--- src/rtl/fetch_unit_if.sv ---
// Fetch-side bus: instruction RAM port, instruction handshake to the controller,
// branch redirect and halt status.
interface fetch_unit_if;
  logic [10:0] ram_addr1;
  logic [31:0] ram_rd_data1;
  logic        instr_ready;
  logic        instr_valid;
  logic [31:0] instr;
  logic [10:0] pc_out;
  logic [3:0]  cond;
  logic [6:0]  opcode;
  logic        P;
  logic        U;
  logic        W;
  logic        redirect;
  logic [10:0] redirect_pc;
  logic        halted;

  modport master (
    output ram_addr1,
    input  ram_rd_data1,
    input  instr_ready,
    output instr_valid, instr, pc_out, cond, opcode, P, U, W,
    input  redirect, redirect_pc,
    output halted
  );

  modport slave (
    input  ram_addr1,
    output ram_rd_data1,
    output instr_ready,
    input  instr_valid, instr, pc_out, cond, opcode, P, U, W,
    output redirect, redirect_pc,
    input  halted
  );
endinterface

--- src/rtl/fetch_unit.sv ---
// Instruction fetch stage: owns the PC, waits out RAM latency, holds the fetched
// word with decoded fields until the controller accepts it; handles redirect and HLT.
module fetch_unit #(
  parameter logic [10:0] RESET_PC = 11'd0,
  parameter int unsigned RAM_LAT  = 2
) (
  input  logic          clk,
  input  logic          rst_n,
  fetch_unit_if.master  bus
);

  typedef enum logic [2:0] {IDLE, ISSUE, WAIT, HOLD, HALTED} state_t;

  state_t      r_state, w_state;
  logic [10:0] r_pc, w_pc;
  logic [10:0] r_pc_out, w_pc_out;
  logic [31:0] r_instr, w_instr;
  logic        r_valid, w_valid;
  logic        r_halted, w_halted;
  logic [2:0]  r_cnt, w_cnt;
  logic        w_accept;
  logic        w_hlt;
  logic        w_capture;

  assign w_accept = (r_state == HOLD) && r_valid && bus.instr_ready;
  assign w_hlt    = w_accept && (r_instr[27:21] == 7'b0000001) && (r_instr[31:28] != 4'hF);

  always_ff @(posedge clk or negedge rst_n) begin
    if (!rst_n) begin
      r_state <= IDLE;
    end else begin
      r_state <= w_state;
    end
  end

  always_ff @(posedge clk or negedge rst_n) begin
    if (!rst_n) begin
      r_pc     <= RESET_PC;
      r_pc_out <= RESET_PC;
      r_instr  <= '0;
      r_valid  <= 1'b0;
      r_halted <= 1'b0;
      r_cnt    <= '0;
    end else begin
      r_pc     <= w_pc;
      r_pc_out <= w_pc_out;
      r_instr  <= w_instr;
      r_valid  <= w_valid;
      r_halted <= w_halted;
      r_cnt    <= w_cnt;
    end
  end

  // Priority: HLT acceptance, then redirect, then normal sequencing.
  // Redirect bypasses the capture path so in-flight RAM data is never latched.
  always_comb begin
    w_state   = r_state;
    w_pc      = r_pc;
    w_pc_out  = r_pc_out;
    w_instr   = r_instr;
    w_valid   = r_valid;
    w_halted  = r_halted;
    w_cnt     = r_cnt;
    w_capture = 1'b0;

    if (w_hlt) begin
      w_halted = 1'b1;
      w_valid  = 1'b0;
      w_state  = HALTED;
    end else if (bus.redirect && (r_state != HALTED)) begin
      w_pc    = bus.redirect_pc;
      w_valid = 1'b0;
      w_cnt   = '0;
      w_state = ISSUE;
    end else begin
      case (r_state)
        IDLE: w_state = ISSUE;
        ISSUE: begin
          w_cnt = 3'(RAM_LAT - 1);
          if (RAM_LAT == 1) begin
            w_capture = 1'b1;
          end else begin
            w_state = WAIT;
          end
        end
        WAIT: begin
          w_cnt = r_cnt - 3'd1;
          if (r_cnt <= 3'd1) begin
            w_cnt     = '0;
            w_capture = 1'b1;
          end
        end
        HOLD: begin
          if (w_accept) begin
            w_pc    = r_pc + 11'd1;
            w_valid = 1'b0;
            w_state = ISSUE;
          end
        end
        HALTED:  w_state = HALTED;
        default: w_state = IDLE;
      endcase

      if (w_capture) begin
        w_instr  = bus.ram_rd_data1;
        w_pc_out = r_pc;
        w_valid  = 1'b1;
        w_state  = HOLD;
      end
    end
  end

  assign bus.ram_addr1   = r_pc;
  assign bus.instr_valid = r_valid;
  assign bus.instr       = r_instr;
  assign bus.pc_out      = r_pc_out;
  assign bus.halted      = r_halted;
  assign bus.cond        = r_instr[31:28];
  assign bus.opcode      = r_instr[27:21];
  assign bus.P           = r_instr[24];
  assign bus.U           = r_instr[23];
  assign bus.W           = r_instr[21];

endmodule

--- src/flat_wrapper.sv ---
// flat-port wrapper written by rule: the top's interface ports become plain ports
module fetch_unit_flat 
#(
  parameter logic [10:0] RESET_PC = 11'd0,
  parameter int unsigned RAM_LAT  = 2
)
  (clk, rst_n, bus_ram_addr1, bus_ram_rd_data1, bus_instr_ready, bus_instr_valid, bus_instr, bus_pc_out, bus_cond, bus_opcode, bus_P, bus_U, bus_W, bus_redirect, bus_redirect_pc, bus_halted);
  fetch_unit_if bus_i ();
  input  logic clk;
  input  logic rst_n;
  output wire logic [$bits(bus_i.ram_addr1)-1:0] bus_ram_addr1;
  input wire logic [$bits(bus_i.ram_rd_data1)-1:0] bus_ram_rd_data1;
  input wire logic [$bits(bus_i.instr_ready)-1:0] bus_instr_ready;
  output wire logic [$bits(bus_i.instr_valid)-1:0] bus_instr_valid;
  output wire logic [$bits(bus_i.instr)-1:0] bus_instr;
  output wire logic [$bits(bus_i.pc_out)-1:0] bus_pc_out;
  output wire logic [$bits(bus_i.cond)-1:0] bus_cond;
  output wire logic [$bits(bus_i.opcode)-1:0] bus_opcode;
  output wire logic [$bits(bus_i.P)-1:0] bus_P;
  output wire logic [$bits(bus_i.U)-1:0] bus_U;
  output wire logic [$bits(bus_i.W)-1:0] bus_W;
  input wire logic [$bits(bus_i.redirect)-1:0] bus_redirect;
  input wire logic [$bits(bus_i.redirect_pc)-1:0] bus_redirect_pc;
  output wire logic [$bits(bus_i.halted)-1:0] bus_halted;
  assign bus_ram_addr1 = bus_i.ram_addr1;
  assign bus_i.ram_rd_data1 = bus_ram_rd_data1;
  assign bus_i.instr_ready = bus_instr_ready;
  assign bus_instr_valid = bus_i.instr_valid;
  assign bus_instr = bus_i.instr;
  assign bus_pc_out = bus_i.pc_out;
  assign bus_cond = bus_i.cond;
  assign bus_opcode = bus_i.opcode;
  assign bus_P = bus_i.P;
  assign bus_U = bus_i.U;
  assign bus_W = bus_i.W;
  assign bus_i.redirect = bus_redirect;
  assign bus_i.redirect_pc = bus_redirect_pc;
  assign bus_halted = bus_i.halted;
  fetch_unit #(.RESET_PC(RESET_PC), .RAM_LAT(RAM_LAT)) u_core (.clk(clk), .rst_n(rst_n), .bus(bus_i));
endmodule
--- config.mk ---
export PLATFORM = asap7
export DESIGN_NAME = fetch_unit_flat
export DESIGN_NICKNAME = d
export VERILOG_FILES = /design/src/rtl/fetch_unit_if.sv /design/src/rtl/fetch_unit.sv /design/src/flat_wrapper.sv
export SDC_FILE = /design/constraint.sdc
export NUM_CORES = 1
export LEC_CHECK = 0
export BUFFER_PORTS_ARGS = -buffer_cell BUFx2_ASAP7_75t_R
export CORE_MARGIN = 1.2
export CORE_UTILIZATION = 56
export CORNER = TC
export DETAILED_ROUTE_END_ITERATION = 12
export PLACE_DENSITY = 0.87
export SYNTH_ARGS = -nofsm -noshare
export SYNTH_HDL_FRONTEND = slang
export SYNTH_SLANG_ARGS = --single-unit
--- constraint.sdc ---
# times in ps, capacitances in fF
create_clock -name clk -period 690 [get_ports clk]
set_clock_uncertainty 15 [all_clocks]
set_input_delay 34.5 -clock clk [delete_from_list [all_inputs] [get_ports clk]]
set_output_delay 34.5 -clock clk [all_outputs]
set_load 1 [all_outputs]
--- asap7_excerpts/config.mk ---
# From asap7/config.mk (excerpt)
# A value set with ?= is a default, which the design's own settings replace.
export DONT_USE_CELLS          = *x1p*_ASAP7* *xp*_ASAP7*
export DONT_USE_CELLS          += SDF* ICG*
export IO_PLACER_H             ?= M4
export IO_PLACER_V             ?= M5
export MIN_ROUTING_LAYER       ?= M2
export MIN_CLK_ROUTING_LAYER   ?= M4
export MAX_ROUTING_LAYER       ?= M7
--- asap7_excerpts/tech.lef ---
# From asap7/lef/asap7_tech_1x_201209.lef (excerpt)
LAYER M1
  TYPE ROUTING ;
  DIRECTION VERTICAL ;
  PITCH 0.036 ;
  WIDTH 0.018 ;
END M1
LAYER M2
  TYPE ROUTING ;
  DIRECTION HORIZONTAL ;
  WIDTH 0.018 ;
  PITCH 0.045 0.036 ;
END M2
LAYER M3
  TYPE ROUTING ;
  DIRECTION VERTICAL ;
  PITCH 0.036 ;
  WIDTH 0.018 ;
END M3
LAYER M4
  TYPE ROUTING ;
  DIRECTION HORIZONTAL ;
  PITCH 0.048 ;
  WIDTH 0.024 ;
END M4
LAYER M5
  TYPE ROUTING ;
  DIRECTION VERTICAL ;
  PITCH 0.048 ;
  WIDTH 0.024 ;
END M5
LAYER M6
  TYPE ROUTING ;
  DIRECTION HORIZONTAL ;
  PITCH 0.064 ;
  WIDTH 0.032 ;
END M6
LAYER M7
  TYPE ROUTING ;
  DIRECTION VERTICAL ;
  PITCH 0.064 ;
  WIDTH 0.032 ;
  TYPE ROUTING ;
  DIRECTION VERTICAL ;
END M7
# From asap7/lef/asap7sc7p5t_28_R_1x_220121a.lef (excerpt)
SITE asap7sc7p5t
  CLASS CORE ;
  SIZE 0.054 BY 0.270 ;
END asap7sc7p5t
--- asap7_excerpts/setRC.tcl ---
# From asap7/setRC.tcl (excerpt)
# Resistance in kohm and capacitance in fF, per um of wire. Final timing uses extracted values instead.
set_layer_rc -layer M2 -resistance 4.62311E-02 -capacitance 1.84542E-01
set_layer_rc -layer M3 -resistance 3.63251E-02 -capacitance 1.53955E-01
set_layer_rc -layer M4 -resistance 2.03083E-02 -capacitance 1.89434E-01
set_layer_rc -layer M5 -resistance 1.93005E-02 -capacitance 1.71593E-01
set_layer_rc -layer M6 -resistance 1.18619E-02 -capacitance 1.76146E-01
set_layer_rc -layer M7 -resistance 1.25311E-02 -capacitance 1.47030E-01
set_wire_rc -signal -resistance 3.23151E-02 -capacitance 1.73323E-01
set_wire_rc -clock -resistance 5.13971E-02 -capacitance 1.44549E-01
--- asap7_excerpts/cells.lib ---
/* An excerpt, not the whole library; the values are those that the flow read. It holds, for a
   selection of cell families, the type with the most instances after synthesis (run 1). Some cells
   of the worst setup path after layout (run 1) are included. Some of that path's arcs have their
   delay table, with only the index points near the path's slews and loads. Where several tables fit
   an arc's edges, the slowest sets its delay; tables that set no delay on this path are left out.
   The other tables are samples, cut to their first index points. Units and nominal conditions, the
   same in each file, are given once. Everything else is left out. */
/* asap7/lib/NLDM/asap7sc7p5t_AO_RVT_TT_nldm_211120.lib.gz */
library (asap7sc7p5t_AO_RVT_TT_nldm_211120) {
  delay_model : table_lookup;
  capacitive_load_unit (1,ff);
  leakage_power_unit : "1pW";
  time_unit : "1ps";
  voltage_unit : "1V";
  nom_temperature : 25;
  nom_voltage : 0.7;
  operating_conditions (PVT_0P7V_25C) {
    process : 1;
    temperature : 25;
    voltage : 0.7;
  }
  lu_table_template (delay_template_7x7_x1) {
    variable_1 : input_net_transition;
    variable_2 : total_output_net_capacitance;
  }
  power_lut_template (power_template_7x7_x1) {
    variable_1 : input_transition_time;
    variable_2 : total_output_net_capacitance;
  }
  cell (AO21x1_ASAP7_75t_R) {
    area : 0.08748;
    leakage_power () {
      value : 121.333;
    }
    pin (Y) {
      direction : output;
      function : "(A1 * A2) + (B)";
      timing () {
        related_pin : "B";
        timing_sense : positive_unate;
        timing_type : combinational;
        when : "(!A1 * A2)";
        cell_rise (delay_template_7x7_x1) {
          index_1 ("5, 10, 20");
          index_2 ("0.72, 1.44, 2.88");
          values ( \
            "13.7514, 16.8361, 22.6744", \
            "15.5146, 18.6053, 24.4576", \
            "18.483, 21.5831, 27.4473" \
          );
        }
      }
      internal_power () {
        related_pin : "B";
        when : "(!A1 * !A2)";
        rise_power (power_template_7x7_x1) {
          index_1 ("5, 10");
          index_2 ("0.72, 1.44");
          values ( \
            "0.101072, 0.105126", \
            "0.096912, 0.100737" \
          );
        }
      }
    }
    pin (A1) {
      direction : input;
      capacitance : 0.556025;
      rise_capacitance : 0.556025;
      fall_capacitance : 0.547479;
    }
    pin (A2) {
      direction : input;
      capacitance : 0.57002;
      rise_capacitance : 0.57002;
      fall_capacitance : 0.56961;
    }
    pin (B) {
      direction : input;
      capacitance : 0.570737;
      rise_capacitance : 0.56451;
      fall_capacitance : 0.570737;
    }
  }
  cell (AO22x2_ASAP7_75t_R) {
    area : 0.1458;
    pin (Y) {
      direction : output;
      function : "(A1 * A2) + (B1 * B2)";
      timing () {
        related_pin : "B1";
        timing_sense : positive_unate;
        timing_type : combinational;
        when : "(!A1 * A2 * B2)";
        cell_rise (delay_template_7x7_x1) {
          index_1 ("5, 10, 20");
          index_2 ("1.44, 2.88");
          values ( \
            "21.3248, 25.1231", \
            "22.4769, 26.2704", \
            "24.7333, 28.515" \
          );
        }
      }
    }
    pin (A1) {
      direction : input;
      capacitance : 0.510194;
      rise_capacitance : 0.510194;
      fall_capacitance : 0.509148;
    }
    pin (A2) {
      direction : input;
      capacitance : 0.558678;
      rise_capacitance : 0.552116;
      fall_capacitance : 0.558678;
    }
    pin (B1) {
      direction : input;
      capacitance : 0.546109;
      rise_capacitance : 0.546109;
      fall_capacitance : 0.537744;
    }
    pin (B2) {
      direction : input;
      capacitance : 0.584891;
      rise_capacitance : 0.584861;
      fall_capacitance : 0.584891;
    }
  }
}
/* asap7/lib/NLDM/asap7sc7p5t_INVBUF_RVT_TT_nldm_220122.lib.gz */
library (asap7sc7p5t_INVBUF_RVT_TT_nldm_211120) {
  lu_table_template (delay_template_7x7_x1) {
    variable_1 : input_net_transition;
    variable_2 : total_output_net_capacitance;
  }
  cell (BUFx3_ASAP7_75t_R) {
    area : 0.08748;
    pin (Y) {
      direction : output;
      function : "A";
      timing () {
        related_pin : "A";
        timing_sense : positive_unate;
        timing_type : combinational;
        cell_rise (delay_template_7x7_x1) {
          index_1 ("20, 40");
          index_2 ("23.04, 46.08, 92.16");
          values ( \
            "50.1283, 80.6707, 141.619", \
            "55.5787, 85.9752, 146.954" \
          );
        }
      }
    }
    pin (A) {
      direction : input;
      capacitance : 0.62959;
      rise_capacitance : 0.62959;
      fall_capacitance : 0.629566;
    }
  }
  cell (INVx1_ASAP7_75t_R) {
    area : 0.04374;
    leakage_power () {
      value : 51.1588;
    }
    pin (Y) {
      direction : output;
      function : "!A";
    }
    pin (A) {
      direction : input;
      capacitance : 0.619928;
      rise_capacitance : 0.619928;
      fall_capacitance : 0.619647;
    }
  }
}
/* asap7/lib/NLDM/asap7sc7p5t_OA_RVT_TT_nldm_211120.lib.gz */
library (asap7sc7p5t_OA_RVT_TT_nldm_211120) {
  lu_table_template (delay_template_7x7_x1) {
    variable_1 : input_net_transition;
    variable_2 : total_output_net_capacitance;
  }
  cell (OAI21x1_ASAP7_75t_R) {
    area : 0.11664;
    pin (Y) {
      direction : output;
      function : "(!A1 * !A2) + (!B)";
      timing () {
        related_pin : "A2";
        timing_sense : negative_unate;
        timing_type : combinational;
        cell_rise (delay_template_7x7_x1) {
          index_1 ("40, 80");
          index_2 ("0.72, 1.44, 2.88, 5.76");
          values ( \
            "17.7709, 21.4119, 27.9083, 39.3948", \
            "22.9054, 27.3503, 35.5232, 49.1045" \
          );
        }
      }
    }
    pin (A1) {
      direction : input;
      capacitance : 1.1124;
      rise_capacitance : 1.1124;
      fall_capacitance : 1.09705;
    }
    pin (A2) {
      direction : input;
      capacitance : 0.952497;
      rise_capacitance : 0.952497;
      fall_capacitance : 0.952422;
    }
    pin (B) {
      direction : input;
      capacitance : 1.25069;
      rise_capacitance : 1.24855;
      fall_capacitance : 1.25069;
    }
  }
}
/* asap7/lib/NLDM/asap7sc7p5t_SEQ_RVT_TT_nldm_220123.lib */
library (asap7sc7p5t_SEQ_RVT_TT_nldm_220123) {
  lu_table_template (delay_template_7x7) {
    variable_1 : input_net_transition;
    variable_2 : total_output_net_capacitance;
  }
  power_lut_template (passive_power_template_7x1) {
    variable_1 : input_transition_time;
  }
  cell (DFFASRHQNx1_ASAP7_75t_R) {
    area : 0.37908;
    leakage_power () {
      value : 288.555;
    }
    pin (QN) {
      direction : output;
      function : "IQN";
      timing () {
        related_pin : "CLK";
        timing_sense : non_unate;
        timing_type : rising_edge;
        cell_rise (delay_template_7x7) {
          index_1 ("10, 20, 40, 80");
          index_2 ("5.76, 11.52");
          values ( \
            "80.8384, 105.117", \
            "84.197, 108.496", \
            "89.7751, 114.05", \
            "97.6775, 121.97" \
          );
        }
      }
    }
    pin (CLK) {
      direction : input;
      capacitance : 0.462899;
      rise_capacitance : 0.462899;
      fall_capacitance : 0.461096;
      internal_power () {
        when : "(!D * !RESETN * !SETN * !QN)";
        rise_power (passive_power_template_7x1) {
          index_1 ("5, 10");
          values ( \
            "0.267014, 0.264108" \
          );
        }
      }
    }
    pin (D) {
      direction : input;
      capacitance : 0.561679;
      rise_capacitance : 0.561679;
      fall_capacitance : 0.558755;
    }
    pin (RESETN) {
      direction : input;
      capacitance : 0.73979;
      rise_capacitance : 0.73979;
      fall_capacitance : 0.737324;
    }
    pin (SETN) {
      direction : input;
      capacitance : 1.07945;
      rise_capacitance : 1.07724;
      fall_capacitance : 1.07945;
    }
    ff (IQN,IQNN) {
      clear : "!SETN";
      clocked_on : "CLK";
      next_state : "!D";
      preset : "!RESETN";
    }
  }
}
/* asap7/lib/NLDM/asap7sc7p5t_SIMPLE_RVT_TT_nldm_211120.lib.gz */
library (asap7sc7p5t_SIMPLE_RVT_TT_nldm_211120) {
  lu_table_template (delay_template_7x7_x1) {
    variable_1 : input_net_transition;
    variable_2 : total_output_net_capacitance;
  }
  cell (AND5x1_ASAP7_75t_R) {
    area : 0.11664;
    pin (Y) {
      direction : output;
      function : "(A * B * C * D * E)";
      timing () {
        related_pin : "C";
        timing_sense : positive_unate;
        timing_type : combinational;
        cell_rise (delay_template_7x7_x1) {
          index_1 ("80, 160, 320");
          index_2 ("5.76, 11.52");
          values ( \
            "71.9429, 95.6734", \
            "81.0108, 104.961", \
            "93.1115, 117.179" \
          );
        }
      }
    }
    pin (A) {
      direction : input;
      capacitance : 0.515454;
      rise_capacitance : 0.513543;
      fall_capacitance : 0.515454;
    }
    pin (B) {
      direction : input;
      capacitance : 0.467662;
      rise_capacitance : 0.467662;
      fall_capacitance : 0.45698;
    }
    pin (C) {
      direction : input;
      capacitance : 0.466734;
      rise_capacitance : 0.466734;
      fall_capacitance : 0.454886;
    }
    pin (D) {
      direction : input;
      capacitance : 0.468173;
      rise_capacitance : 0.468173;
      fall_capacitance : 0.455267;
    }
    pin (E) {
      direction : input;
      capacitance : 0.505024;
      rise_capacitance : 0.505024;
      fall_capacitance : 0.491115;
    }
  }
  cell (NAND2x1_ASAP7_75t_R) {
    area : 0.08748;
    pin (Y) {
      direction : output;
      function : "(!A) + (!B)";
      timing () {
        related_pin : "A";
        timing_sense : negative_unate;
        timing_type : combinational;
        cell_fall (delay_template_7x7_x1) {
          index_1 ("20, 40, 80, 160");
          index_2 ("2.88, 5.76");
          values ( \
            "17.5877, 25.8649", \
            "21.5071, 30.6774", \
            "27.1652, 38.1793", \
            "34.4201, 48.9438" \
          );
        }
      }
    }
    pin (A) {
      direction : input;
      capacitance : 0.990183;
      rise_capacitance : 0.990183;
      fall_capacitance : 0.953971;
    }
    pin (B) {
      direction : input;
      capacitance : 0.990331;
      rise_capacitance : 0.988843;
      fall_capacitance : 0.990331;
    }
  }
}
# The excerpt's cells in the synthesized netlist (run 1)
[synth_cell_usage]
columns = ["cell", "n", "total_area_um2"]
rows = [
  ["INVx1", 66, 2.887],
  ["AO21x1", 65, 5.686],
  ["DFFASRHQNx1", 62, 23.503],
  ["NAND2x1", 8, 0.700],
  ["OAI21x1", 4, 0.467],
  ["AND5x1", 3, 0.350],
  ["BUFx3", 3, 0.262],
  ["AO22x2", 2, 0.292],
  ["other types (23)", 132, 12.641],
  ["all cells", 345, 46.787],
]

# Cell delays on the worst setup path of the routed design (run 1)
# With extracted wires. A load is pins plus wire; the timer also models wire resistance, so a delay can differ from the table's value at that load.
[layout_path_start]
kind = "flip-flop to flip-flop"
launch_clk_at_ps = 61.1
[layout_path_arcs]
columns = ["cell", "pins", "edge_in_out", "wire_delay_in_ps", "input_slew_ps", "fanout", "load_fF", "arc_delay_ps"]
rows = [
  ["DFFASRHQNx1", "CLK -> QN", "rise -> rise", 0.0, 32.6, 7, 5.98, 88.4],
  ["NAND2x1", "A -> Y", "rise -> fall", 0.6, 66.6, 5, 4.43, 30.5],
  ["OAI21x1", "A2 -> Y", "fall -> rise", 0.5, 43.4, 2, 1.82, 23.6],
  ["BUFx3", "A -> Y", "rise -> rise", 0.1, 39.7, 62, 45.52, 74.2],
  ["AND5x1", "C -> Y", "rise -> rise", 5.8, 154.2, 1, 0.63, 59.0],
  ["AO21x1", "B -> Y", "rise -> rise", 0.0, 18.0, 1, 0.95, 18.8],
  ["AO22x2", "B1 -> Y", "rise -> rise", 0.1, 14.0, 1, 0.85, 21.8],
]
[layout_path_end]
t_arrival_ps = 384.9
t_required_ps = 719.8
path_slack_ps = 334.9

==> results of run 1 <==
==> worst min path at each step <==
stage                                              from                               end  depth (start not counted)
after global placement    u_core.bus.halted$_DFFE_PN0P_     u_core.bus.halted$_DFFE_PN0P_                          1
after CTS                          bus_ram_rd_data1[10]  u_core.bus.instr[10]$_DFFE_PN0P_                          4
after global routing                       bus_redirect     u_core.r_state[1]$_DFFE_PN0P_                          4
after detailed placement  u_core.bus.halted$_DFFE_PN0P_     u_core.bus.halted$_DFFE_PN0P_                          1
final                                      bus_redirect     u_core.r_state[1]$_DFFE_PN0P_                          4
after floorplan                                   rst_n     u_core.bus.halted$_DFFE_PN0P_                          0
==> critical path, cell delays in order (launching register included) <==
cell         delay, ps
DFFASRHQNx1         88
NAND2x1             31
OAI21x1             24
BUFx3               74
AND5x1              59
AO21x1              19
AO22x2              22
==> metrics by stage <==
stage | area [um^2] | hold WS [ps]
6_report | 64.8 | 6.19
4_1_cts | 64.2 | 0.0843
5_1_grt | 64.8 | 2.87
2_1_floorplan | 49.5 | -1.66
3_5_place_dp | 57.6 | 40.7
3_3_place_gp | 57.6 | 41.0
==> state kept, by name (all words and copies together), names as in the netlist <==
register                flops
u_core.r_state              3
u_core.bus.halted           1
u_core.bus.instr           32
u_core.bus.pc_out          11
u_core.bus.ram_addr1       11
u_core.bus.instr_valid      1
u_core.r_cnt                3
==> power by group through the flow <==
stage,registers (W),logic [W],clock network [W]
2_1_floorplan,0.000151,0.0000930,0
3_3_place_gp,0.000153,0.000140,0
3_5_place_dp,0.000154,0.000141,0
4_1_cts,0.000151,0.000149,0.0000687
5_1_grt,0.000152,0.000159,0.0000721
6_report,0.000151,0.000150,0.0000690
==> cells in the final DEF (no fill, tap or decap), types with 4 or more instances in the layout <==
cell type    netlist  layout
OR4x1              6       6
AO21x1            65      65
DFFASRHQNx1       62      62
INVx1             66      66
AND3x1            40      40
NAND2x1            8       8
AOI21x1            5       5
BUFx3              3       4
OAI21x1            4       4
BUFx2             30     205
OA21x2            22      22
TIEHIx1            1      62
NOR2x1             6       6
==> synthesized netlist by cell type <==
| master | instances |
|---|---|
| INVx1 | 66 |
| AO21x1 | 65 |
| DFFASRHQNx1 | 62 |
| AND3x1 | 40 |
| BUFx2 | 30 |
| OA21x2 | 22 |
| NAND2x1 | 8 |
| NOR2x1 | 6 |
| OR4x1 | 6 |
| AOI21x1 | 5 |
| OAI21x1 | 4 |
| AND5x1 | 3 |
| BUFx3 | 3 |
| AND2x2 | 2 |
| AND4x1 | 2 |
| AO22x2 | 2 |
| AO32x1 | 2 |
| AOI22x1 | 2 |
| OAI22x1 | 2 |
| OR5x1 | 2 |
| AND5x2 | 1 |
| AO22x1 | 1 |
| AO31x2 | 1 |
| BUFx6f | 1 |
| INVx2 | 1 |
| INVx3 | 1 |
| NAND3x2 | 1 |
| OA211x2 | 1 |
| OR2x2 | 1 |
| OR3x1 | 1 |
| TIEHIx1 | 1 |
==> cell families (layout without fill, tap and decap cells) <==
group           after synthesis  in the layout
other cells                   1             62
compound gates              107            107
simple gates                 73             73
buf+inv                     102            283
flops                        62             62
==> final cells by class <==
| class | instances | area, um^2 |
|---|---|---|
| Clock buffer | 12 | 1.11 |
| Clock inverter | 4 | 0.350 |
| Fill cell | 395 | 16.0 |
| Inverter | 68 | 3.02 |
| Multi-Input combinational cell | 180 | 17.6 |
| Sequential cell | 62 | 23.5 |
| Tap cell | 66 | 1.92 |
| Tie cell | 62 | 2.71 |
| Timing Repair Buffer | 199 | 14.6 |
==> routing by layer <==
metal	GRT usage (%)	share of wire, %	up-vias
M6	0	0	0
M2	21.8	31	2186
M7	0	0	-
M4	3.84	12	74
M1	-	-	1542
M3	22.9	52	368
M5	4.48	5.7	0
==> what timing repair did <==
| action | in CTS | in global routing |
|---|---|---|
| setup endpoints to repair | 0 | 0 |
| hold buffers | 70 | 9 |
| endpoints found under the hold margin | 44 | 9 |
| resized for setup | 0 | 0 |
==> out/metrics.cfg, run 1 <==
[clocking]
root_buffer = BUFx2
numCtsBuffers = 9
cts_sinks = 62
cts.reportedPaths.clkPinSlew_ps = 33
max-clock-path-buffers = 2
cts_setup_buffers = 0
htreeDepth = 3
cts_tree = done
worstSkewPairLatency_ps = 64

[sta]
fmaxAchievable_mhz = 2820
tightest_slew_ps = 200
finalSetupViolations = 0
final.period_utilization_pct = 51.5
finalCriticalPeriod_ps = 355
relSlewSlack_pct = 37.4
tns_ps = 0
hold_violations = 0
layout_setup_ws_ps = 335
rsz0062_at_grt = no
slew_violations = 0

[finish]
drive_gt1_share_pct = 42.2
antenna_cells = 0
final_cells = 653
fin_util_pct = 80.2
nNetsFinal = 629
syn_to_final_growth_pct = 38.5

[pwr]
internal_power_w = 0.000244
vdd_ir_drop_max_uv = 2060
power_frac_seq_pct = 40.7
power.density_nw_per_um2 = 5710
power.switching_w = 0.000126
p_clk_share_pct = 18.7
finalPower_w = 0.000370
swShare_pct = 34.1
power_frac_comb_pct = 40.6
leakagePower_nw = 44.0

[synthesis]
netlist_instances = 345
yosysSeqAreaShare_pct = 50.2
synth_comb_area_leader = compound AO/OA/AOI/OAI gates
synth_area_um2 = 46.8
synth_cell_types = 31
synth_top_cell_by_area = DFFASRHQNx1
synth_compound_area_share_pct = 22.6
synth_xor_area_share_pct = 0
netlist.area_leader.share_pct = 50.2
synth-simple-area-share_pct = 15.1
ys_ff_latch = 62
avgSynthCellArea_um2 = 0.136
synth_area_leaders = DFFASRHQNx1 (50%), AO21x1 (12%), AND3x1 (7.5%)
yosys_warnings = 1
synth_fa_ha_area_share_pct = 0

[drt]
wl_m2_um = 362
drtIter0Drc = 172
wl_m4_um = 138
wl_um = 1180
drc = 0
dr.pass1.iters = 4
vias_per_cell = 6.39
wl_per_cell_um = 1.80
vias = 4170
ant_nets = 0
route.m3.wl_um = 609

[placed_design]
dp_hpwl_um = 788
dp_slack_ps = 343
gp_congestion = 0.574
io_buffer_count = 116
placedCellCount = 558

[setup_path]
cp-end-kind = flop
r2r_cells = 6
critical_path.endpoint = u_core.bus.ram_addr1[9]$_DFFE_PN0P_
rr_startpoint = u_core.r_state[0]$_DFFE_PN0P_
crit_path_max_fanout = 62
startpoint_type = flop
criticalPathCategory = flop to flop
r2r_slack_ps = 335
cp-startpoint = u_core.r_state[0]$_DFFE_PN0P_
reg2reg_to = u_core.bus.ram_addr1[9]$_DFFE_PN0P_
cp.arrival_ps = 385
cp.required_ps = 720

[die]
die-area_um2 = 133
fp.dieW_um = 11.5
chipHeight_um = 11.5
start_util_pct = 57.9
core_um2 = 80.8
num_rows = 33
io-pin-count = 117

[job]
cap_violations = 0

[outcome]
status = completed

[hold_path]
min_path_type = input port to flop

[global_route]
grt_start_max_net_pins = 63
grt_pass1_vias = 4029
grt_usage_pct = 10.8
overflow = 0
grt_pass1_wl_um = 1900

(Power assumes the default switching activity.)
==> run 2, diff against run 1 <==
--- a/config.mk
+++ b/config.mk
@@ -7,10 +7,10 @@
 export LEC_CHECK = 0
 export BUFFER_PORTS_ARGS = -buffer_cell BUFx2_ASAP7_75t_R
 export CORE_MARGIN = 1.2
-export CORE_UTILIZATION = 56
+export CORE_UTILIZATION = 52
 export CORNER = TC
 export DETAILED_ROUTE_END_ITERATION = 12
-export PLACE_DENSITY = 0.87
+export PLACE_DENSITY = 0.81
 export SYNTH_ARGS = -nofsm -noshare
 export SYNTH_HDL_FRONTEND = slang
 export SYNTH_SLANG_ARGS = --single-unit
==> constraint.sdc (replaced) <==
# times in ps, capacitances in fF
create_clock -name clk -period 345 [get_ports clk]
set_clock_uncertainty 15 [all_clocks]
set_input_delay 17.25 -clock clk [delete_from_list [all_inputs] [get_ports clk]]
set_output_delay 17.25 -clock clk [all_outputs]
set_load 1 [all_outputs]
==> out/metrics.cfg, run 2 (synthesized netlist as in run 1, its figures left out) <==
[drt]
ant_nets = 0
drtIter0Drc = 94
wl_um = 1210
vias_per_cell = 6.28
wl_per_cell_um = 1.78
drc = 0
dr.pass1.iters = 4
vias = 4279

[sta]
fmaxAchievable_mhz = 3110
final.period_utilization_pct = 93.1
hold_violations = 0
layout_setup_ws_ps = 23.9
tns_ps = 0
rsz0062_at_grt = no
finalSetupViolations = 0
slew_violations = 0
finalCriticalPeriod_ps = 321
tightest_slew_ps = 278
whs_ps = 1.81
relSlewSlack_pct = 13.0

[setup_path]
cp.arrival_ps = 347
reg2reg_to = u_core.bus.ram_addr1[0]$_DFFE_PN0P_
rr_startpoint = u_core.r_state[0]$_DFFE_PN0P_
critPathSlowestCell = DFFASRHQNx1
startpoint_type = flop
criticalPathCategory = flop to flop
r2r_slack_ps = 24
cp.required_ps = 371
cp-end-kind = flop
crit_path_max_fanout = 34
path_cells = NAND2x1, OAI21x1, BUFx3, AND3x1, AOI21x1, BUFx2, OAI22x1
r2r_cells = 7
max_stage_delay_ps = 87

[pwr]
leakagePower_nw = 46.4
power.density_nw_per_um2 = 10900
finalPower_w = 0.000731
swShare_pct = 33.2
power.switching_w = 0.000242
p_clk_share_pct = 16.8
vdd_ir_drop_max_uv = 3680
internal_power_w = 0.000488
power_frac_seq_pct = 41.1
power_frac_comb_pct = 42.1

[clocking]
root_buffer = BUFx2
cts.reportedPaths.clkPinSlew_ps = 29
worstSkewPairLatency_ps = 63
cts_resized = 0
cts_tree = done
hold_buffers = 95
htreeDepth = 3
numCtsBuffers = 9
max-clock-path-buffers = 2
cts_setup_buffers = 0
cts_sinks = 62

[finish]
layout_commonest_cell = BUFx2
nNetsFinal = 657
fillers = 424
multiInputGateArea_um2 = 17.6
largest_reg_flops = 32
most-common-layout-cells = BUFx2 (230), INVx1 (66), AO21x1 (65)
drive_gt1_share_pct = 44.7
antenna_cells = 0
regArea_um2 = 23.5
fin_util_pct = 77.4
syn_to_final_growth_pct = 42.8

[job]
cap_violations = 0

[die]
core_um2 = 86.3
chipHeight_um = 11.9
die-area_um2 = 141
fp.dieW_um = 11.9
num_rows = 34
start_util_pct = 54.2
io-pin-count = 117

[placed_design]
io_buffer_count = 116
dp_slack_ps = 38.9
gp_congestion = 0.580
dp_hpwl_um = 792

[hold_path]
min_to = u_core.bus.instr[5]$_DFFE_PN0P_
min_from = bus_ram_rd_data1[5]
min_path_type = input port to flop
hold_depth = 5

[global_route]
grt_use_m2_pct = 21.0
grt_usage_pct = 10.5
m3_usage_pct = 22.6
gr-usage-m4_pct = 3.60
grt_pass1_wl_um = 1900
top_usage_layer = M3
grt_start_max_net_pins = 63
grt_pass1_vias = 4149
overflow = 0

[outcome]
status = completed

## run 2: cell count changes in the layout (fill, tap and decap cells not counted)
cell    delta
INVx4      -2
BUFx8      +1
BUFx6f     +1
BUFx2     +25
BUFx10     -1
INVx5      -1
BUFx3      +3
## run 2: routing by layer
metal / wire length [um] / share of wire, %
M4: 168 / 14
M7: 0 / 0
M2: 363 / 30
M5: 65 / 5.4
M3: 611 / 51
M6: 0 / 0
## run 2: how the worst max path moves through the flow
stage / from / to / slack, ps / cells past startpoint
6_report: u_core.r_state[0]$_DFFE_PN0P_ / u_core.bus.ram_addr1[0]$_DFFE_PN0P_ / 24 / 7
5_1_grt: u_core.r_state[0]$_DFFE_PN0P_ / u_core.bus.ram_addr1[0]$_DFFE_PN0P_ / 14 / 7
4_1_cts: u_core.r_state[0]$_DFFE_PN0P_ / u_core.bus.ram_addr1[0]$_DFFE_PN0P_ / 26 / 7
3_5_place_dp: u_core.r_state[1]$_DFFE_PN0P_ / u_core.r_cnt[0]$_DFFE_PN0P_ / 39 / 6
3_3_place_gp: u_core.r_state[1]$_DFFE_PN0P_ / u_core.bus.ram_addr1[1]$_DFFE_PN0P_ / 43 / 5
2_1_floorplan: u_core.r_state[1]$_DFFE_PN0P_ / u_core.bus.ram_addr1[8]$_DFFE_PN0P_ / 53 / 6
## run 2: area by class of cell
class                   instances  share of cell area [%]
flip-flops and latches         62                    35.2
multi-input cells             180                    26.4
repair buffers                227                    25.0
inverters                      68                    4.52
tie cells                      62                    4.06
well taps                      68                    2.97
clock buffers                  13                    1.72
clock inverters                 1                   0.109
## run 2: power by group through the flow
stage / Clock (W) / Sequential (W) / Combinational [W]
final: 0.000122 / 0.000300 / 0.000308
after global routing: 0.000130 / 0.000303 / 0.000325
after floorplan: 0 / 0.000302 / 0.000186
after detailed placement: 0 / 0.000307 / 0.000285
after CTS: 0.000123 / 0.000301 / 0.000304
after global placement: 0 / 0.000306 / 0.000282
## run 2: per-stage QoR
stage / cells / area [um^2]
6_report: 681 / 66.8
5_1_grt: 681 / 66.8
3_5_place_dp: 564 / 58.1
4_1_cts: 673 / 66.2
3_3_place_gp: 564 / 58.1
2_1_floorplan: 406 / 49.5
## run 2: critical path: cells and delay by family (launching register included)
family / cells / cell delay [ps]
AOI/OAI and AO/OA: 3 / 51
and+or+nand+nor: 2 / 68
DFF: 1 / 87
buffers and inverters: 2 / 77
==> run 3, diff against run 2 <==
--- a/config.mk
+++ b/config.mk
@@ -7,10 +7,11 @@
 export LEC_CHECK = 0
 export BUFFER_PORTS_ARGS = -buffer_cell BUFx2_ASAP7_75t_R
 export CORE_MARGIN = 1.2
-export CORE_UTILIZATION = 52
+export CORE_UTILIZATION = 54
 export CORNER = TC
+export CTS_BUF_LIST = BUFx4_ASAP7_75t_R
 export DETAILED_ROUTE_END_ITERATION = 12
-export PLACE_DENSITY = 0.81
+export PLACE_DENSITY = 0.84
 export SYNTH_ARGS = -nofsm -noshare
 export SYNTH_HDL_FRONTEND = slang
 export SYNTH_SLANG_ARGS = --single-unit
==> constraint.sdc (replaced) <==
# times in ps, capacitances in fF
create_clock -name clk -period 350 [get_ports clk]
set_clock_uncertainty 15 [all_clocks]
set_input_delay 17.5 -clock clk [delete_from_list [all_inputs] [get_ports clk]]
set_output_delay 17.5 -clock clk [all_outputs]
set_load 1 [all_outputs]
==> out/metrics.cfg, run 3 (synthesized netlist as in run 1, its figures left out) <==
[outcome]
status = completed

[pwr]
vdd_ir_drop_max_uv = 3700
leakagePower_nw = 46.2
finalPower_w = 0.000735
power.density_nw_per_um2 = 11100

[sta]
fmaxAchievable_mhz = 3040
hold_violations = 0
rsz0062_at_grt = no
tns_ps = 0
finalSetupViolations = 0
slew_violations = 0
final.period_utilization_pct = 93.9
tightest_slew_ps = 116
relSlewSlack_pct = 63.7
finalCriticalPeriod_ps = 329

[die]
io-pin-count = 117
core_um2 = 82.3
fp.dieW_um = 11.7
start_util_pct = 56.9
num_rows = 33
die-area_um2 = 137
chipHeight_um = 11.7

[finish]
antenna_cells = 0
drive_gt1_share_pct = 44.1
nNetsFinal = 648
most-common-layout-cells = BUFx2 (210), INVx1 (66), AO21x1 (65)
fin_util_pct = 80.8
largest_reg_flops = 32
layout_commonest_cell = BUFx2
syn_to_final_growth_pct = 42.1

[hold_path]
min_path_type = input port to flop

[drt]
ant_nets = 0
vias = 4283
drtIter0Drc = 110
dr.pass1.iters = 4
wl_per_cell_um = 1.78
wl_um = 1200
vias_per_cell = 6.37
drc = 0

[clocking]
worstSkewPairLatency_ps = 61
root_buffer = BUFx4
max-clock-path-buffers = 2
htreeDepth = 3
cts_sinks = 62
numCtsBuffers = 9
cts.reportedPaths.clkPinSlew_ps = 22
cts_setup_buffers = 0
cts_tree = done

[global_route]
grt_usage_pct = 10.7
grt_start_max_net_pins = 52
overflow = 0
grt_pass1_wl_um = 1890
grt_pass1_vias = 4062

[placed_design]
io_buffer_count = 116
dp_hpwl_um = 795
gp_congestion = 0.578

[setup_path]
cp.required_ps = 379
cp-end-kind = flop
crit_path_max_fanout = 51
cp.arrival_ps = 358
startpoint_type = flop
criticalPathCategory = flop to flop

[job]
cap_violations = 0

run 3: metal layers:
| layer | global-route usage [%] | routed length (um) | vias up | part of all wire (%) |
|---|---|---|---|---|
| M1 | - | - | 1580 | - |
| M3 | 22.8 | 607 | 396 | 51 |
| M7 | 0 | 0 | - | 0 |
| M2 | 21.3 | 363 | 2228 | 30 |
| M6 | 0 | 0 | 0 | 0 |
| M4 | 3.39 | 148 | 79 | 12 |
| M5 | 4.65 | 76 | 0 | 6.4 |
run 3: final timing paths:
kind,end,slack (ps),startpoint,cells past startpoint
worst max-delay path,u_core.bus.ram_addr1[9]$_DFFE_PN0P_,21,u_core.r_state[0]$_DFFE_PN0P_,6
worst min-delay path,u_core.bus.instr[19]$_DFFE_PN0P_,5,bus_ram_rd_data1[19],5
worst max register to register,u_core.bus.ram_addr1[9]$_DFFE_PN0P_,21,u_core.r_state[0]$_DFFE_PN0P_,6
worst min register to register,u_core.bus.halted$_DFFE_PN0P_,40,u_core.bus.halted$_DFFE_PN0P_,1
max in group asynchronous,u_core.bus.ram_addr1[7]$_DFFE_PN0P_,261,rst_n,5
min in group asynchronous,u_core.bus.pc_out[9]$_DFFE_PN0P_,10,rst_n,5
run 3: where the power goes:
part           total, W  switching (W)  internal (W)
Combinational  0.000302       0.000141      0.000161
Clock          0.000135      0.0000752     0.0000602
Sequential     0.000297      0.0000278      0.000270
run 3: timing repair:
action | 4_1_cts | 5_1_grt
setup endpoints to repair | 0 | 0
endpoints found under the hold margin | 70 | 0
hold buffers | 94 | 0
resized for setup | 0 | 0
run 3: area by class of cell:
cell class / count / area [um^2]
Sequential cell: 62 / 23.5
Multi-Input combinational cell: 180 / 17.6
Timing Repair Buffer: 218 / 16.2
Fill cell: 377 / 15.8
Inverter: 68 / 3.02
Tie cell: 62 / 2.71
Tap cell: 66 / 1.92
Clock buffer: 11 / 1.12
Clock inverter: 5 / 0.321
run 3: critical path: stages (launching register included):
cell	delay, ps
DFFASRHQNx1	85
NAND2x1	31
OAI21x1	30
BUFx6f	41
AND5x1	52
AO21x1	18
AO22x2	21
run 3: through the flow:
step	hold WS [ps]	std cells	area (um^2)	setup slack, ps
floorplan	-18.7	406	49.5	58.0
global placement	24.0	562	58.2	32.3
detailed placement	24.6	562	58.2	31.9
CTS	3.05	672	66.5	29.5
global route	2.81	672	66.5	15.3
finish	4.69	672	66.5	21.4
